--- config.mk ---
export PLATFORM = asap7
export DESIGN_NAME = control_unit
export DESIGN_NICKNAME = d
export VERILOG_FILES = /design/src/rtl/control_unit.sv
export SDC_FILE = /design/constraint.sdc
export NUM_CORES = 1
export LEC_CHECK = 0
export ABC_AREA = 0
export BUFFER_PORTS_ARGS = -buffer_cell BUFx2_ASAP7_75t_R
export CAP_MARGIN = 20
export CORE_ASPECT_RATIO = 1.1
export CORE_MARGIN = 1
export CORE_UTILIZATION = 51
export CORNER = TC
export CTS_CLUSTER_SIZE = 14
export DETAILED_ROUTE_END_ITERATION = 16
export PLACE_DENSITY = 0.85
export SLEW_MARGIN = 25
export SYNTH_ARGS = -nofsm -noshare
export SYNTH_HDL_FRONTEND = slang
export SYNTH_SLANG_ARGS = --single-unit
--- constraint.sdc ---
# times in ps, capacitances in fF
create_clock -name clock -period 470 [get_ports clock]
set_clock_uncertainty 20 [all_clocks]
set_input_delay 23.5 -clock clock [delete_from_list [all_inputs] [get_ports clock]]
set_output_delay 23.5 -clock clock [all_outputs]
set_load 0.5 [all_outputs]
--- src/rtl/control_unit.sv ---
// Multi-cycle control unit: two-byte instruction fetch, decode, one or two
// execute cycles, and a sticky HALT. The datapath controls are decoded
// combinationally from the current state and the opcode fields latched in DECODE.
module control_unit (
  input  logic        clock,
  input  logic        reset,
  input  logic [15:0] IROut,
  input  logic        z_flag,
  output logic [3:0]  RegSel_rf,
  output logic [3:0]  ScrSel,
  output logic [2:0]  FunSel3,
  output logic [2:0]  OutASel,
  output logic [2:0]  OutBSel,
  output logic        MuxDSel,
  output logic [4:0]  FunSel5,
  output logic [1:0]  MuxCSel,
  output logic        LH,
  output logic        write,
  output logic        E,
  output logic [1:0]  FunSel2_dr,
  output logic [1:0]  MuxASel,
  output logic [1:0]  MuxBSel,
  output logic [2:0]  RegSel_arf,
  output logic [1:0]  FunSel2_arf,
  output logic [1:0]  OutCSel,
  output logic [1:0]  OutDSel,
  output logic        mem_cs,
  output logic        mem_wr,
  output logic        halted,
  output logic [2:0]  state
);

  typedef enum logic [2:0] {
    StFetchL = 3'd0,
    StFetchH = 3'd1,
    StDecode = 3'd2,
    StExec1  = 3'd3,
    StExec2  = 3'd4,
    StHalt   = 3'd5
  } state_e;

  localparam logic [3:0] OpLdi = 4'h8;
  localparam logic [3:0] OpLd  = 4'h9;
  localparam logic [3:0] OpBra = 4'hA;
  localparam logic [3:0] OpBrz = 4'hB;
  localparam logic [3:0] OpHlt = 4'hF;

  state_e     state_q, state_d;
  logic [3:0] op_q, op_d;
  logic [1:0] dst_q, dst_d;
  logic [2:0] sa_q, sa_d;
  logic [2:0] sb_q, sb_d;

  // IR bits 9 and 2:0 carry no meaning for this instruction set.
  logic unused_ir;
  assign unused_ir = ^{IROut[9], IROut[2:0]};

  // Next-state and field-latch logic.
  always_comb begin
    state_d = StFetchL;
    op_d    = op_q;
    dst_d   = dst_q;
    sa_d    = sa_q;
    sb_d    = sb_q;
    case (state_q)
      StFetchL: state_d = StFetchH;
      StFetchH: state_d = StDecode;
      StDecode: begin
        op_d  = IROut[15:12];
        dst_d = IROut[11:10];
        sa_d  = IROut[8:6];
        sb_d  = IROut[5:3];
        if (IROut[15:12] == OpHlt)     state_d = StHalt;
        else if (IROut[15:12] >= 4'hC) state_d = StFetchL;  // NOP range
        else                           state_d = StExec1;
      end
      StExec1:  state_d = (op_q == OpLd) ? StExec2 : StFetchL;
      StExec2:  state_d = StFetchL;
      StHalt:   state_d = StHalt;
      default:  state_d = StFetchL;  // unused encodings recover to fetch
    endcase
  end

  // State and latched instruction fields; reset aborts any instruction in flight.
  always_ff @(posedge clock or posedge reset) begin
    if (reset) begin
      state_q <= StFetchL;
      op_q    <= 4'h0;
      dst_q   <= 2'b00;
      sa_q    <= 3'b000;
      sb_q    <= 3'b000;
    end else begin
      state_q <= state_d;
      op_q    <= op_d;
      dst_q   <= dst_d;
      sa_q    <= sa_d;
      sb_q    <= sb_d;
    end
  end

  // Datapath control decode from state and latched fields.
  always_comb begin
    RegSel_rf   = 4'b0000;
    ScrSel      = 4'b0000;
    FunSel3     = 3'b000;
    OutASel     = 3'b000;
    OutBSel     = 3'b000;
    MuxDSel     = 1'b0;
    FunSel5     = 5'b00000;
    MuxCSel     = 2'b00;
    LH          = 1'b0;
    write       = 1'b0;
    E           = 1'b0;
    FunSel2_dr  = 2'b00;
    MuxASel     = 2'b00;
    MuxBSel     = 2'b00;
    RegSel_arf  = 3'b000;
    FunSel2_arf = 2'b00;
    OutCSel     = 2'b00;
    OutDSel     = 2'b00;
    mem_cs      = 1'b0;
    mem_wr      = 1'b0;
    halted      = 1'b0;
    case (state_q)
      StFetchL, StFetchH: begin
        // Read memory at PC into one IR half, then increment PC.
        OutDSel     = 2'b00;
        mem_cs      = 1'b1;
        write       = 1'b1;
        LH          = (state_q == StFetchH);
        RegSel_arf  = 3'b100;
        FunSel2_arf = 2'b01;
      end
      StExec1: begin
        if (op_q[3] == 1'b0) begin
          OutASel   = sa_q;
          OutBSel   = sb_q;
          MuxDSel   = 1'b0;
          FunSel5   = {2'b10, op_q[2:0]};
          MuxASel   = 2'b00;
          RegSel_rf = 4'b1000 >> dst_q;
          FunSel3   = 3'b010;
        end else if (op_q == OpLdi) begin
          MuxASel   = 2'b11;
          RegSel_rf = 4'b1000 >> dst_q;
          FunSel3   = 3'b010;
        end else if (op_q == OpLd) begin
          // Memory at AR into DR; register write follows in EXEC2.
          OutDSel    = 2'b01;
          mem_cs     = 1'b1;
          E          = 1'b1;
          FunSel2_dr = 2'b01;
        end else if (op_q == OpBra || (op_q == OpBrz && z_flag)) begin
          MuxBSel     = 2'b11;
          RegSel_arf  = 3'b100;
          FunSel2_arf = 2'b10;
        end
      end
      StExec2: begin
        if (op_q == OpLd) begin
          MuxASel   = 2'b10;
          RegSel_rf = 4'b1000 >> dst_q;
          FunSel3   = 3'b010;
        end
      end
      StHalt:  halted = 1'b1;
      default: ;
    endcase
  end

  assign state = state_q;

endmodule

==> summary.md <==
| Metric | Value |
|---|---|
| Outcome | `completed` |
| Placer Congestion | `0.523` |
| H-tree depth | `1` |
| HP Class | `input port to async pin` |
| Final wirelength | `roughly 370 um` |
| Leak pwr | `around 16 nW` |
| Total Neg Setup Slack | `0 ps` |
| Final Cycle Share | `0.803` |
| Cell count after synthesis | `between 100 and 150` |
| Gate power share | `0.521` |
| Nets | `211` |
| Delay-heaviest family, CP | `simple AND/OR/NAND/NOR gates` |
| Worst VDD drop | `7300 uV` |
| Syn Area/Cell | `0.127 um^2` |
| Max Cap Viol | `0` |
| Setup Buffers After CTS | `0` |
| Dpl hpwl | `290 um` |
| Cell Int Power | `between 0.00015 and 0.0002 W` |
| Netlist cell types | `32` |
| Worst EP arrival | `between 300 and 400 ps` |
| Die ar. | `61.0 um^2` |
| M3 WL post-DR | `175 um` |
| Clock Power Share | `0.109` |
| Worst slew margin | `0.440` |
| RSZ-0062 raised after global routing | `no` |
| Die Ht | `around 8.1 um` |
| PostCTS Resize Cnt | `0` |
| Routed len/inst | `1.58 um` |
| Final min period | `377 ps` |
| Initial Util | `0.526` |
| Clock buffer depth | `2` |
| Site Rows | `22` |
| Final Setup Violations | `0` |
| M2 Routed Length | `approximately 120 um` |
| Number of instances in the placed design | `226` |
| First-pass GRT wire length | `599 um` |
| Max Slew Vio Count | `0` |
| Total I/O pin count | `about 70` |
| Pin count of the biggest net entering global routing | `21` |
| DR iter-0 viols | `26` |
| Gr ovfl total | `0` |
| Diodes inserted | `0` |
| Synthesis-to-layout area growth | `23.6%` |
| Vias in the first global route | `1355` |
| Cts bufs inserted | `3` |
| Crit path max fanout | `16` |
| Crit path max-delay cell type | `DFFASRHQNx1` |
| Final-report hold violation count | `0` |
| Vias/cell | `5.87` |
| Slowest cell delay on critical path | `about 100 ps` |
| Post-synthesis sequential area ratio | `0.330` |
| Die Wd | `7.54 um` |
| Startpoint types | `flop` |
| Pwr dens | `12000 nW/um^2` |
| Synthesized cell area | `approximately 17 um^2` |
| Post-DRT Antenna Nets | `0` |
| CP endpoint kind | `primary output` |
| Sequential Power Share | `0.370` |
| GR Layer Usage M3 | `0.146` |
| Busiest layer in global routing | `M3` |
| Worst skew pair latency | `43 ps` |
| Clk slew on worst S/H paths | `28 ps` |
| CP Buf/Inv Count | `2` |
| Psw | `0.000102 W` |
| DRC | `0` |
| Clock tree from TritonCTS | `done` |
| Switching share of power | `0.397` |
| Pre-antenna DRT Iters | `4` |
| Worst-Margin Slew | `179 ps` |
| Vias | `1379` |
| WL M4 | `46 um` |
| GRT Overall Usage | `0.0736` |
| WS Path Type | `flop to primary output` |
| Ratio of cells with drive above 1 in the final layout | `0.466` |
| Synth warnings | `1` |
| Register bit count reported by yosys | `15` |
| Number of buffers added on ports | `46` |
| Clk sinks | `15` |
| M4 usage | `0.0354` |
| CORE AREA | `32.7 um^2` |
| Non-filler cells, final | `235` |
| Worst Path Required | `~430 ps` |
| M2 Use GR | `0.143` |
| CTS root buf | `BUFx2` |
| Cell chain of the critical path | `INVx2 > OR4x1 > NOR2x1 > BUFx2` |
| Fmax | `2.65 GHz` |
[layer usage]
metal  up-vias  share of wire
M1         526              -
M2         707           0.33
M3         111           0.47
M4          35           0.12
M5           0          0.065
M6           0              0
M7           -              0
[repair_timing]
| action | CTS | global route |
|---|---|---|
| setup endpoints to repair | 0 | 0 |
| endpoints found under the hold margin | 17 | 0 |
| hold buffers | 5 | 0 |
[layout by cell type (no fill, tap or decap)]
master	n
AND3x4	3
AO22x1	1
NOR2x1	10
AND3x1	3
AO22x2	2
INVx1	14
AO21x1	3
BUFx10	1
AND5x1	2
DFFASRHQNx1	15
INVx2	1
OR2x2	1
AND4x2	1
NAND2x1	1
AND2x2	5
TIEHIx1	15
TIELOx1	17
INVx4	1
XNOR2x2	1
AND4x1	5
BUFx2	54
AO211x2	1
INVx8	1
OR4x1	13
AND2x4	2
OA211x2	1
AO32x2	2
AO32x1	3
OA21x2	12
[cell usage after synthesis]
cell type | count | area (um^2)
INVx2 | 1 | 0.0583
BUFx12f | 1 | 0.262
AO21x1 | 3 | 0.262
NAND2x1 | 1 | 0.0875
AND3x4 | 3 | 0.612
AND3x1 | 3 | 0.262
BUFx6f | 3 | 0.437
AO22x2 | 2 | 0.292
XNOR2x2 | 1 | 0.160
BUFx4f | 1 | 0.117
INVx1 | 14 | 0.612
NOR2x1 | 10 | 0.875
INVx4 | 1 | 0.0875
AND2x4 | 2 | 0.292
OA21x2 | 12 | 1.22
AND4x1 | 5 | 0.510
AO32x2 | 2 | 0.262
OR4x1 | 13 | 1.33
DFFASRHQNx1 | 15 | 5.69
BUFx2 | 23 | 1.68
AND4x2 | 1 | 0.117
OR2x2 | 1 | 0.0875
AO211x2 | 1 | 0.233
AO32x1 | 3 | 0.350
AND5x1 | 2 | 0.233
AND2x2 | 5 | 0.437
OA211x2 | 1 | 0.117
TIEHIx1 | 1 | 0.0437
INVx8 | 1 | 0.146
TIELOx1 | 1 | 0.0437
BUFx3 | 2 | 0.175
AO22x1 | 1 | 0.131
[kinds of logic (layout without fill, tap and decap cells)]
kind of cell	count (synthesis)	after routing	share of synthesized area
AOI/OAI and AO/OA	25	25	0.167
and+or+nand+nor	46	46	0.281
other	2	32	0.00508
DFF	15	15	0.330
xor gates and xnor gates	1	1	0.00931
buffers and inverters	47	72	0.207
[final timing paths]
check                        endpoint  slack, ps       from  cells after the start
min                           sb_q[0]          2      reset                      3
min in group clock           state[1]          5  IROut[14]                      4
max reg2reg                   sb_q[0]        204   state[1]                      3
max in group asynchronous    dst_q[0]        401      reset                      3
max                        OutBSel[2]         93   state[2]                      4
min reg2reg                   sa_q[2]         56    sa_q[2]                      2
[through the flow]
stage / setup slack, ps / util / hold slack [ps] / area, um^2 / power [W]
2_1_floorplan: 227 / - / 13.0 / 18.5 / 0.000215
3_3_place_gp: 155 / 0.627 / 35.6 / 20.5 / 0.000224
3_5_place_dp: 150 / 0.627 / 37.2 / 20.5 / 0.000228
4_1_cts: 96.1 / 0.651 / 2.23 / 21.3 / 0.000256
5_1_grt: 82.1 / 0.651 / 2.98 / 21.3 / 0.000265
6_report: 92.7 / 0.651 / 1.98 / 21.3 / 0.000256
[power groups by stage]
stage | logic [W] | clock network [W] | registers, W
2_1_floorplan | 0.000131 | 0 | 0.0000840
3_3_place_gp | 0.000130 | 0 | 0.0000947
3_5_place_dp | 0.000133 | 0 | 0.0000956
4_1_cts | 0.000134 | 0.0000282 | 0.0000945
5_1_grt | 0.000140 | 0.0000291 | 0.0000965
6_report | 0.000133 | 0.0000279 | 0.0000948
[worst reg2reg max path: cells and delay by family (launching register included)]
family	cells	stage delay, ps
buf+inv	1	28
flops	1	131
simple gates	1	43
compound gates	1	28
[sequential cells by signal, indices dropped and copies added, names as in the netlist]
| signal | flops |
|---|---|
| dst_q | 2 |
| state | 3 |
| op_q | 4 |
| sa_q | 3 |
| sb_q | 3 |
[layout make-up]
cell class / count / area (um^2)
clock buffers: 4 / 0.423
well taps: 44 / 1.28
multi-input cells: 72 / 7.87
fillers: 187 / 11.4
repair buffers: 51 / 3.72
flip-flops and latches: 15 / 5.69
tie cells: 32 / 1.40
inverters: 17 / 0.904
Power figures use the tool's default switching activity.
